--- src/rtl/imem_loader.sv ---
`default_nettype none
// ============================================================================
// Module  : imem_loader
// Brief   : Boot loader: byte stream -> LE 32-bit imem words, XOR check, core release
// Revision: 1.0
// ============================================================================
module imem_loader #(
   parameter int          DWIDTH    = 32,
   parameter int          DEPTH     = 256,
   parameter logic [31:0] ADDR_BASE = 32'h0000_0000
) (
   input  logic              clk,
   input  logic              rst,
   input  logic              in_valid,
   input  logic [7:0]        in_data,
   output logic              in_ready,
   input  logic              reload,
   output logic              imem_we,
   output logic [31:0]       imem_addr,
   output logic [DWIDTH-1:0] imem_wdata,
   output logic              core_rst,
   output logic              done,
   output logic              error
);

   localparam logic [31:0] DEPTH_W = 32'(DEPTH);

   typedef enum logic [2:0] {
      S_LEN0 = 3'd0,
      S_LEN1 = 3'd1,
      S_DATA = 3'd2,
      S_CSUM = 3'd3,
      S_RUN  = 3'd4,
      S_ERR  = 3'd5
   } state_t;

   state_t      state;
   state_t      state_nx;
   logic [15:0] len;
   logic [15:0] word_cnt;
   logic [1:0]  byte_cnt;
   logic [7:0]  csum;
   logic [23:0] asm_lo;
   logic        accept;
   logic        word_done;
   logic [15:0] len_full;

   assign accept   = in_valid && in_ready;
   assign len_full = {in_data, len[7:0]};

   always_ff @(posedge clk) begin
      if (!rst) state <= S_LEN0;
      else      state <= state_nx;
   end

   always_comb begin
      state_nx  = state;
      word_done = 1'b0;
      case (state)
         S_LEN0: if (accept) state_nx = S_LEN1;
         S_LEN1: begin
            if (accept) begin
               if (len_full == 16'd0)                  state_nx = S_CSUM;
               else if ({16'd0, len_full} > DEPTH_W)   state_nx = S_ERR;
               else                                    state_nx = S_DATA;
            end
         end
         S_DATA: begin
            if (accept && byte_cnt == 2'd3) begin
               word_done = 1'b1;
               if (word_cnt == len - 16'd1) state_nx = S_CSUM;
            end
         end
         S_CSUM: if (accept) state_nx = (in_data == csum) ? S_RUN : S_ERR;
         S_RUN, S_ERR: if (reload) state_nx = S_LEN0;
         default: state_nx = S_LEN0;
      endcase
   end

   // Status outputs are registered from the next state so they line up with it.
   always_ff @(posedge clk) begin
      if (!rst) begin
         in_ready   <= 1'b0;
         imem_we    <= 1'b0;
         imem_addr  <= ADDR_BASE;
         imem_wdata <= '0;
         core_rst   <= 1'b1;
         done       <= 1'b0;
         error      <= 1'b0;
         len        <= 16'd0;
         word_cnt   <= 16'd0;
         byte_cnt   <= 2'd0;
         csum       <= 8'd0;
         asm_lo     <= 24'd0;
      end else begin
         in_ready <= (state_nx != S_RUN) && (state_nx != S_ERR);
         core_rst <= (state_nx != S_RUN);
         done     <= (state_nx == S_RUN);
         error    <= (state_nx == S_ERR);
         imem_we  <= word_done;

         if (word_done) imem_wdata <= DWIDTH'({in_data, asm_lo});
         if (imem_we)   imem_addr  <= imem_addr + 32'd4;

         if (accept && (state == S_LEN0 || state == S_LEN1 || state == S_DATA))
            csum <= csum ^ in_data;
         if (accept && state == S_LEN0) len[7:0]  <= in_data;
         if (accept && state == S_LEN1) len[15:8] <= in_data;

         if (accept && state == S_DATA) begin
            byte_cnt <= byte_cnt + 2'd1;
            case (byte_cnt)
               2'd0:    asm_lo[7:0]   <= in_data;
               2'd1:    asm_lo[15:8]  <= in_data;
               2'd2:    asm_lo[23:16] <= in_data;
               default: asm_lo        <= asm_lo;
            endcase
            if (word_done) word_cnt <= word_cnt + 16'd1;
         end

         if ((state == S_RUN || state == S_ERR) && reload) begin
            imem_addr <= ADDR_BASE;
            len       <= 16'd0;
            word_cnt  <= 16'd0;
            byte_cnt  <= 2'd0;
            csum      <= 8'd0;
         end
      end
   end

endmodule
`default_nettype wire
--- config.mk ---
export PLATFORM = ihp-sg13g2
export DESIGN_NAME = imem_loader
export DESIGN_NICKNAME = d
export VERILOG_FILES = /design/src/rtl/imem_loader.sv
export SDC_FILE = /design/constraint.sdc
export NUM_CORES = 1
export LEC_CHECK = 0
export BUFFER_PORTS_ARGS = -buffer_cell sg13g2_buf_4
export CAP_MARGIN = 10
export CORE_AREA = 20 20 173 176
export CTS_BUF_LIST = sg13g2_buf_8
export DETAILED_ROUTE_END_ITERATION = 6
export DIE_AREA = 0 0 193 196
export GPL_TIMING_DRIVEN = 0
export PLACE_DENSITY_LB_ADDON = 0.3
export SETUP_SLACK_MARGIN = 0.3
export SKIP_CTS_REPAIR_TIMING = 1
export SLEW_MARGIN = 25
export SYNTH_ARGS = -nofsm -noshare
export SYNTH_HDL_FRONTEND = slang
export SYNTH_SLANG_ARGS = --single-unit
--- constraint.sdc ---
create_clock -name clk -period 1.9 [get_ports clk]
set_clock_uncertainty 0.1 [all_clocks]
set_input_delay 0.38 -clock clk [delete_from_list [all_inputs] [get_ports clk]]
set_output_delay 0.38 -clock clk [all_outputs]
set_load 0.01 [all_outputs]
# After elaboration in Yosys (flattened, before gate mapping)
# Index checks and enable logic that the tools add are counted.
[totals]
word_cells = 69
reg_bits = 138
output_inout_bits = 69
[op_classes]
n_eq_ne = 14
n_reduce_logical = 20
n_mux = 12
add_sub_neg = 4
n_bitwise = 2
n_lt_le_gt_ge = 1
[op_table]
columns = ["cell", "count"]
rows = [
  ["$add 32x3->32 const B", 1],
  ["$mux 3", 8],
  ["$add 16x1->16 const B", 1],
  ["$eq 16x16->1", 1],
  ["$gt 16x9->1 const B", 1],
  ["$logic_not 16->1", 1],
  ["$sub 16x1->16 const B", 1],
  ["$pmux 3 s5", 1],
  ["$eq 3x3->1 const B", 4],
  ["$eq 8x8->1", 1],
  ["$logic_and 1x1->1", 8],
  ["$reduce_and 2->1", 4],
  ["$xor 8x8->8", 1],
  ["$eq 3x2->1 const B", 2],
  ["$ne 3x3->1 const B", 2],
  ["$eq 2x2->1 const B", 2],
  ["$reduce_or 2->1", 2],
  ["$eq 3x1->1 const B", 1],
  ["$logic_not 3->1", 1],
  ["$logic_or 1x1->1", 3],
  ["$mux 1", 3],
  ["$add 2x1->2 const B", 1],
  ["$eq 2x1->1 const B", 1],
  ["$logic_not 2->1", 1],
  ["$not 1->1", 1],
]

# Depth between registers and ports, before layout
# Gate-level depths: netlist (run 1).
[logic_depth]
depth_word = 7
mapped_depth = 10
ltp_nobuf = 6

# Worst setup path after synthesis (run 1)
# Ideal clock, no wire load.
[synth_timing]
kind = "in2reg"
from = "input port in_valid"
to = "register word_cnt[15]"
arrival_time_ns = 1.276
required_ns = 1.678
setup_time_ns = 0.122
slack_ns = 0.402
path_buffers = 2
path_stages = 8
cell_sequence = "and2_1 > buf_2 > nand4_1 > buf_2 > nor4_2 > nand4_1 > xor2_1 > nor2_1"
[synth_via]
elab_chain_len = 5
elab_cells_between_ends = 6
cone_classes = "2 x mux; 4 x reduce/logical"
[synth_rtl]
columns = ["item", "line", "source"]
rows = [
  ["start: declaration", "14", "input logic in_valid,"],
  ["$logic_and 1x1->1 *", "48", "assign accept = in_valid && in_ready;"],
  ["$logic_and 1x1->1", "69", "if (accept && byte_cnt == 2'd3) begin"],
  ["$mux 1", "69", ""],
  ["$mux 1", "59", "case (state)"],
  ["$reduce_and 2->1 (no line) *", "-", ""],
  ["end signal: assignment", "118", "if (word_done) word_cnt <= word_cnt + 16'd1;"],
  ["end: declaration", "40", "logic [15:0] word_cnt;"],
]
# Every way passes the cells marked *; elsewhere a longest branch is shown, timed or not.
# A chain may end at the register's enable or synchronous reset.

# Final worst setup path (run 1)
[layout_timing]
from = "register state[1]"
to = "register state[0]"
[layout_via]
elab_chain_len = 3
elab_cells_between_ends = 8
cone_classes = "5 x eq/ne; 1 x mux; 2 x reduce/logical"
[layout_rtl]
columns = ["item", "line", "source"]
rows = [
  ["start: declaration", "37", "state_t state;"],
  ["start signal: assignment", "53", "else state <= state_nx;"],
  ["$eq 3x3->1", "59", ""],
  ["$reduce_or 2->1", "59", ""],
  ["$pmux 3 s5 *", "59", ""],
]
# Marks and branches as above.

==> results.md, run 1 <==
* Drt first pass iters at 4
* Synth-to-layout area growth at 29.88%
* Final hold viol count at 0
* Path category of the worst min-delay check: input port to flip-flop
* Number of cell rows at 40
* Status: finished with violations
* Worst reg2reg path depth at 11
* Post-detailed-placement cell area at 14,670 um2
* Pin count of the biggest net entering global routing at 17
* Num CTS Buffers at 49
* Gate count of the mapped netlist at 739
* Number of buffer and inverter stages on the critical path at 5
* Well tap count at 0
* Ratio of cells with drive above 1 in the final layout at 0.1610
* Final period demand of the worst path at 1.595 ns
* Count of pins on the block boundary at 81
* Reg-to-Reg End: state[0]$_SDFF_PN0_
* Number of warnings printed during yosys synthesis at 1
* Number of buffers added on ports at 70
* Maximum clock rate at 627.0 MHz
* Number of pins exceeding their max-slew limit in the final report at 0
* Failing checks: fanout limit
* Max stage delay on crit path at 0.19 ns
* Transition time at the pin with the least slew margin at 0.3628 ns
* Global-route wire length before repair at 37.41 mm
* Commonest non-fill, non-tap cell in the layout: sg13g2_nand2_1
* Origin of the critical flop-to-flop path: state[1]$_SDFF_PN0_
* Drt via density at 5.334
* Commonest non-fill, non-tap cells in the layout: sg13g2_nand2_1, sg13g2_tiehi, sg13g2_dfrbpq_1
* # diodes at 0
* CP cell instances: buf_8, buf_8, nor2b_2, nand4_1, buf_2, buf_8, buf_16, nand2b_1, nor4_2, nand4_1, a21oi_1
* Clock root buffer: sg13g2_buf_8
* Post-synthesis average cell area at 16.78 um2
* Hold path depth at 2
* Initial antenna violation count at 0
* Most common cell type on the critical path: sg13g2_buf_8
* Classification of the worst setup path: flip-flop to flip-flop
* Maximum root-to-sink buffer count at 3
* Post-layout nets at 1,056
* DRC violation total after the first TritonRoute iteration at 240
* Switching portion of total power at 0.1623
* Proportion of power drawn by the clock network at 0.405
* Startpoint kind of the worst setup timing path: flip-flop
* Worst hold path endpoint: in_ready$_SDFF_PN0_
* Power Dens Cells at 437.3 nW/um2
* Sum of net half-perimeters after detailed placement at 17.85 mm
* Final RePlAce weighted congestion at 0.5012
* Hold Crit Start: rst
* Gate power share at 0.038
* Routed Wire Length at 24.19 mm
* Die Ht at 196 um
* Sink count of the clock tree at 136
* Unrepaired setup endpoints after global routing: true
* R2r setup slk at 0.31 ns
* Count of final setup violators at 0
* Sequential cell fraction of total power at 0.557
* Critical Path Fanout Max at 8
* Power spent charging and discharging nets at 1.143 mW
* Register area share after synthesis at 0.5372
* Global-route usage over all layers at 0.08564
* Drt wl/cell at 23.04 um
* Leakage power summed over all cells at 536.1 nW
* CTS clk-pin slew, worst paths at 0.03 ns
* Setup TNS after final layout at 0 ns
* Starting utilization of the core area at 0.5373
* Die area at 37,830 um2
* Antenna violation net count after detailed routing at 0
* Synth Register Bits at 136
* CP endpoint kind: flip-flop
* Required @ worst endpoint at 1.96 ns
* Filler instances at 1,101
* Horizontal extent of the die at 193 um
* Unique masters post-synth at 35
* Via count of the first global-routing pass at 5,689
* Via count at 5,601
* Category of cells accounting for the largest share of critical-path delay: simple AND/OR/NAND/NOR gates
* Residual DRC count at 0
* Pins over their fanout limit at 1
* Total non-filler cell area in the finished layout at 16,110 um2
* Post-synthesis cell area at 12,400 um2
* Crit share post-route at 0.8394
* Clock tree from TritonCTS: built
* Total congestion overflow at 0
* Max-cap viol count at 0
* Data arrival time of the critical path at 1.66 ns
* Worst ir drop on vdd at 5102 uV
* CORE AREA at 23,080 um2
* Slew HR at 0.8553
* Internal at 5.899 mW
* CP max stage cell: sg13g2_dfrbpq_2
* Max H-tree Level at 5
* Insertion delay of the later-clocked pin in the worst-skew pair at 0.30 ns
[cell type report]
type	instances	area, um2	share of cell area
tie	138	1002	0.06218
clock inverter	8	43.55	0.002704
multi-input combinational	530	5138	0.3190
sequential	136	6666	0.4139
buffer	59	600.6	0.03729
clock buffer	49	1156	0.07176
inverter	12	65.32	0.004055
timing repair buffer	118	1435	0.08911
[synth_stat cells (all sizes together)]
master,number,area (um2)
dfrbpq,136,6662
inv,12,65.32
or2,1,9.072
nand4,15,163.3
xor2,43,624.2
a22oi,4,43.39
nor2b,8,76.20
nand3,21,190.5
nor4,12,174.2
and2,10,90.72
a221oi,2,29.03
or4,1,14.52
a21o,2,25.40
buf,59,566.1
nor2,73,537.1
mux2,4,72.58
nand3b,7,88.91
nand2b,29,263.1
xnor2,33,479.0
and4,5,72.58
tielo,1,7.258
a21oi,79,716.7
or3,3,38.10
nand2,147,1067
nor3,16,174.2
and3,2,25.40
tiehi,1,7.258
o21ai,13,117.9
[power groups by stage]
stage	logic [mW]	registers, mW	clock network, mW
2_1_floorplan	0.182	3.95	0
3_3_place_gp	0.237	3.95	0
3_5_place_dp	0.256	3.95	0
4_1_cts	0.258	3.92	2.87
5_1_grt	0.299	3.92	3.01
6_report	0.270	3.92	2.85
[worst max-delay path by stage]
stage,start,end,slack [ns],depth (start not counted)
2_1_floorplan,in_valid,word_cnt[15]$_SDFFE_PP0P_,0.40,8
3_3_place_gp,in_valid,state[0]$_SDFF_PN0_,0.02,10
3_5_place_dp,in_valid,state[0]$_SDFF_PN0_,-0.17,11
4_1_cts,state[1]$_SDFF_PN0_,state[0]$_SDFF_PN0_,-0.11,11
5_1_grt,len[0]$_SDFFE_PP0P_,state[0]$_SDFF_PN0_,0.22,8
6_report,state[1]$_SDFF_PN0_,state[0]$_SDFF_PN0_,0.31,11
[state kept, by name, summed over array words and instances, names as in the netlist]
signal	cells
asm_lo	24
byte_cnt	2
core_rst	1
csum	8
done	1
error	1
imem_addr	30
imem_wdata	32
imem_we	1
in_ready	1
len	16
state	3
word_cnt	16
[worst register-to-register path, stage delays in order, from the launching register on]
cell,delay (ns)
sg13g2_dfrbpq_2,0.19
sg13g2_buf_8,0.07
sg13g2_buf_8,0.07
sg13g2_nor2b_2,0.11
sg13g2_nand4_1,0.09
sg13g2_buf_2,0.11
sg13g2_buf_8,0.08
sg13g2_buf_16,0.08
sg13g2_nand2b_1,0.09
sg13g2_nor4_2,0.18
sg13g2_nand4_1,0.18
sg13g2_a21oi_1,0.11
[per-layer routing]
metal	track usage	routed length [um]	vias up	share of wire
Metal1	-	-	3022	-
Metal4	0	524	2	0.022
Metal5	0	21	-	0.00087
Metal3	0.1421	10840	88	0.45
Metal2	0.2064	12810	2489	0.53
[logic make-up after synthesis]
kind of cell,count (synthesis),synth area share
other cells,2,0.001170
mux,4,0.005852
buf+inv,71,0.05092
xor+xnor,76,0.08895
compound gates,100,0.07519
simple gates,350,0.2407
flops,136,0.5372
[through the flow]
| stage | utilization | instances | hold WS (ns) | power [mW] | setup WS [ns] |
|---|---|---|---|---|---|
| detailed placement | 0.6355 | 981 | 0.1880 | 4.207 | -0.1673 |
| finish | 0.6979 | 1050 | 0.1495 | 7.043 | 0.3051 |
| global route | 0.6979 | 1050 | 0.1015 | 7.235 | 0.2162 |
| global placement | 0.6241 | 945 | 0.1832 | 4.188 | 0.01638 |
| floorplan | - | 875 | 0.1735 | 4.131 | 0.4018 |
| CTS | 0.6874 | 1038 | 0.1386 | 7.044 | -0.1087 |
(Power assumes the default switching activity.)
==> inputs of run 2 (changes only) <==
- ABC_AREA: unset -> 1
- CORE_AREA: 20 20 173 176 -> 20 20 170 173
- DIE_AREA: 0 0 193 196 -> 0 0 190 193
- clock period: 1.9 -> 1.4 ns (I/O delays scaled with it)
==> run 2 against run 1 <==
The flow finishes with violations (fanout limit, setup timing). Utilization grew 9.1 points. Non-clock buffer count up 68. Total power increased by 40%. Die area fell by 3.1%. Clock power is 36% higher. Synthesized area decreased by 5.7%. Critical endpoint is now asm_lo[14]$_SDFFE_PN0P_. Critical path depth grew 10.
==> results.md, run 2 <==
* Worst reg2reg path depth at 21 (was 11)
* # diodes at 0 (unchanged)
* Path category of the worst min-delay check: input port to flip-flop (unchanged)
* Classification of the worst setup path: flip-flop to flip-flop (unchanged)
* Register area share after synthesis at 0.5698 (was 0.5372)
* Ratio of cells with drive above 1 in the final layout at 0.2862 (was 0.1610)
* Max-cap viol count at 0 (unchanged)
* DRC violation total after the first TritonRoute iteration at 510 (was 240)
* Starting utilization of the core area at 0.5296 (was 0.5373)
* Post-synthesis average cell area at 16.02 um2 (was 16.78 um2)
* Slew HR at 0.8746 (was 0.8553)
* Synth Register Bits at 136 (unchanged)
* Transition time at the pin with the least slew margin at 0.3144 ns (was 0.3628 ns)
* Reg-to-Reg End: asm_lo[14]$_SDFFE_PN0P_ (was state[0]$_SDFF_PN0_)
* Required @ worst endpoint at 1.47 ns (was 1.96 ns)
* Drt via density at 5.684 (was 5.334)
* Post-route Metal2 wirelength at 15.19 mm (was 12.81 mm)
* Die area at 36,670 um2 (was 37,830 um2)
* Leading cell types by count after synthesis: sg13g2_dfrbpq_1, sg13g2_inv_1, sg13g2_a21oi_1 (was sg13g2_nand2_1, sg13g2_dfrbpq_1, sg13g2_a21oi_1)
* Unique masters post-synth at 28 (was 35)
* CTS clk-pin slew, worst paths at 0.03 ns (about the same)
* Global-route wire length before repair at 36.22 mm (was 37.41 mm)
* Total congestion overflow at 0 (unchanged)
* Power Dens Cells at 565.2 nW/um2 (was 437.3 nW/um2)
* Residual DRC count at 0 (unchanged)
* Final period demand of the worst path at 2.205 ns (was 1.595 ns)
* Data arrival time of the critical path at 2.28 ns (was 1.66 ns)
* CP cell instances: buf_4, nor2b_2, nand2_2, nor2b_2, buf_1, buf_1, buf_1, buf_1, buf_1, buf_1, buf_1, buf_1, buf_1, buf_1, buf_1, and2_2, buf_8, buf_16, buf_16, o21ai_1, a21oi_1 (was buf_8, buf_8, nor2b_2, nand4_1, buf_2, buf_8, buf_16, nand2b_1, nor4_2, nand4_1, a21oi_1)
* Via count at 6,474 (was 5,601)
* Commonest non-fill, non-tap cell in the layout: sg13g2_tiehi (was sg13g2_nand2_1)
* Flip-flop count of the largest register, all copies and words added at 32 (unchanged)
* Initial antenna violation count at 0 (unchanged)
* Most common cell type on the critical path: sg13g2_buf_1 (was sg13g2_buf_8)
* Pin count of the biggest net entering global routing at 17 (unchanged)
* Count of final setup violators at 86 (was 0)
* Origin of the critical flop-to-flop path: state[1]$_SDFF_PN0_ (unchanged)
* Well tap count at 0 (unchanged)
* Clock tree from TritonCTS: built (unchanged)
* R2r setup slk at -0.80 ns (was 0.31 ns)
* Synth-to-layout area growth at 48.98% (was 29.88%)
* Die Ht at 193 um (was 196 um)
* Via count of the first global-routing pass at 5,563 (was 5,689)
* Fin worst setup slack at -0.8046 ns (was 0.3051 ns)
* Max H-tree Level at 5 (unchanged)
* Drt wl/cell at 25.55 um (was 23.04 um)
* Num CTS Buffers at 49 (unchanged)
* Registers with the most flip-flops: imem_wdata: 32 flops, imem_addr: 30 flops, asm_lo: 24 flops (unchanged)
* Gate count of the mapped netlist at 730 (was 739)
* CORE AREA at 22,080 um2 (was 23,080 um2)
* Synth Flop Type: sg13g2_dfrbpq_1 (unchanged)
* Antenna violation net count after detailed routing at 0 (unchanged)
* Max stage delay on crit path at 0.18 ns (was 0.19 ns)
* Maximum root-to-sink buffer count at 3 (unchanged)
* Drt first pass iters at 4 (unchanged)
* Unrepaired setup endpoints after global routing: true (unchanged)
* Number of pins exceeding their max-slew limit in the final report at 0 (unchanged)
* Number of cell rows at 39 (was 40)
* Cell Count Post-Placement at 971 (was 981)
* Pins over their fanout limit at 1 (unchanged)
* Critical Path Fanout Max at 8 (unchanged)
* Post-layout nets at 1,143 (was 1,056)
* Crit share post-route at 1.575 (was 0.8394)
* Clock root buffer: sg13g2_buf_8 (unchanged)
* Smallest hold slack at 0.1126 ns (was 0.1495 ns)
* Number of buffers added on ports at 78 (was 70)
* Count of pins on the block boundary at 81 (unchanged)
* Worst ir drop on vdd at 9824 uV (was 5102 uV)
* CP endpoint kind: flip-flop (unchanged)
* Post-route non-filler standard cell count at 1,139 (was 1,050)
* Final RePlAce weighted congestion at 0.5236 (was 0.5012)
* Synth area leader: sg13g2_dfrbpq_1 (unchanged)
* Final hold viol count at 0 (unchanged)
* Maximum clock rate at 453.6 MHz (was 627.0 MHz)
* Yosys top cell area share at 0.5698 (was 0.5372)
* Routed Wire Length at 29.10 mm (was 24.19 mm)
* Sum of net half-perimeters after detailed placement at 17.75 mm (was 17.85 mm)
* Leakage power summed over all cells at 457.0 nW (was 536.1 nW)
* Status: finished with violations (unchanged)
* Sink count of the clock tree at 136 (unchanged)
* Worst setup path end: asm_lo[14]$_SDFFE_PN0P_ (was state[0]$_SDFF_PN0_)
* Number of warnings printed during yosys synthesis at 1 (unchanged)
* Source of the critical timing path: state[1]$_SDFF_PN0_ (unchanged)
* Wire length on Metal3 at 11.47 mm (was 10.84 mm)
* Failing checks: fanout limit, setup timing (was fanout limit)
* Cell types with the largest area share after synthesis: sg13g2_dfrbpq_1, sg13g2_a21oi_1, sg13g2_o21ai_1, sg13g2_nor2_1, sg13g2_inv_1 (was sg13g2_dfrbpq_1, sg13g2_nand2_1, sg13g2_a21oi_1, sg13g2_xor2_1, sg13g2_nor2_1)
* Metal4 layer wire length in the routed design at 2.413 mm (was 524 um)
* Post-synthesis cell area at 11,690 um2 (was 12,400 um2)
* Insertion delay of the later-clocked pin in the worst-skew pair at 0.31 ns (was 0.30 ns)
* Startpoint kind of the worst setup timing path: flip-flop (unchanged)
* CP max stage cell: sg13g2_dfrbpq_1 (was sg13g2_dfrbpq_2)
* Horizontal extent of the die at 190 um (was 193 um)
* Register bank with the most flops: imem_wdata (unchanged)
* Cell with the most instances after synthesis: sg13g2_dfrbpq_1 (was sg13g2_nand2_1)
* Commonest non-fill, non-tap cells in the layout: sg13g2_tiehi, sg13g2_dfrbpq_1, sg13g2_buf_1 (was sg13g2_nand2_1, sg13g2_tiehi, sg13g2_dfrbpq_1)
* Global-route usage over all layers at 0.08731 (was 0.08564)
## run 2: cell types whose count changed after synthesis, sizes merged, moves of 26 or more
cell and delta:
buf -28, inv +84, nand2 -86, nand2b -26, nor3 +44, o21ai +73, xor2 -40
## run 2: how the worst min path moves through the flow
stage	slack, ns	start	to	cells after the start
floorplan	0.18	len[4]$_SDFFE_PP0P_	len[4]$_SDFFE_PP0P_	2
global placement	0.18	imem_wdata[16]$_SDFFE_PN0P_	imem_wdata[16]$_SDFFE_PN0P_	2
detailed placement	0.18	imem_wdata[8]$_SDFFE_PN0P_	imem_wdata[8]$_SDFFE_PN0P_	2
CTS	0.09	in_data[1]	len[9]$_SDFFE_PP0P_	3
global route	0.09	in_data[1]	len[1]$_SDFFE_PP0P_	3
finish	0.11	in_data[1]	len[9]$_SDFFE_PP0P_	3
## run 2: per-layer routing
metal | GRT usage | part of all wire | vias up
Metal2 | 0.2174 | 0.52 | 2928
Metal5 | 0 | 0.00096 | -
Metal3 | 0.1393 | 0.39 | 335
Metal1 | - | - | 3205
Metal4 | 0.002481 | 0.083 | 6
## run 2: stage by stage
stage / worst slack [ns] / cell area, um2 / setup TNS, ns / utilization / power [mW]
after floorplan: -0.4531 / 12860 / -5.279 / - / 5.729
final: -0.8046 / 17420 / -29.96 / 0.7890 / 9.845
after detailed placement: -1.029 / 14190 / -44.85 / 0.6425 / 5.860
after CTS: -0.9402 / 15400 / -33.21 / 0.6973 / 9.689
after global routing: -0.9262 / 17420 / -36.23 / 0.7890 / 10.11
after global placement: -0.7745 / 13990 / -18.12 / 0.6336 / 5.834
## run 2: layout make-up
cell class | instances | area [um2]
Buffer | 31 | 546.1
Inverter | 96 | 582.4
Sequential cell | 136 | 6701
Clock buffer | 49 | 1156
Fill cell | 792 | 4659
Timing Repair Buffer | 214 | 2732
Multi-Input combinational cell | 465 | 4645
Clock inverter | 10 | 54.43
Tie cell | 138 | 1002
## run 2: kinds of logic after synthesis
kind of cell	after synthesis	synth area share
compound gates	179	0.1394
simple gates	262	0.1954
xor+xnor	24	0.02980
other cells	2	0.001241
buf+inv	127	0.06440
flops	136	0.5698
## run 2: report_power, final
part           switching, mW  internal [mW]
Clock                   1.31           2.58
Combinational          0.366          0.227
Sequential            0.0285           5.34
Total                   1.70           8.14
## run 2: critical path: cells and delay by family, from the launching register on
kind	cells	cell delay, ns
AND/OR/NAND/NOR	4	0.47
AO/OA/AOI/OAI	2	0.13
flip-flops	1	0.18
buffers and inverters	15	1.20
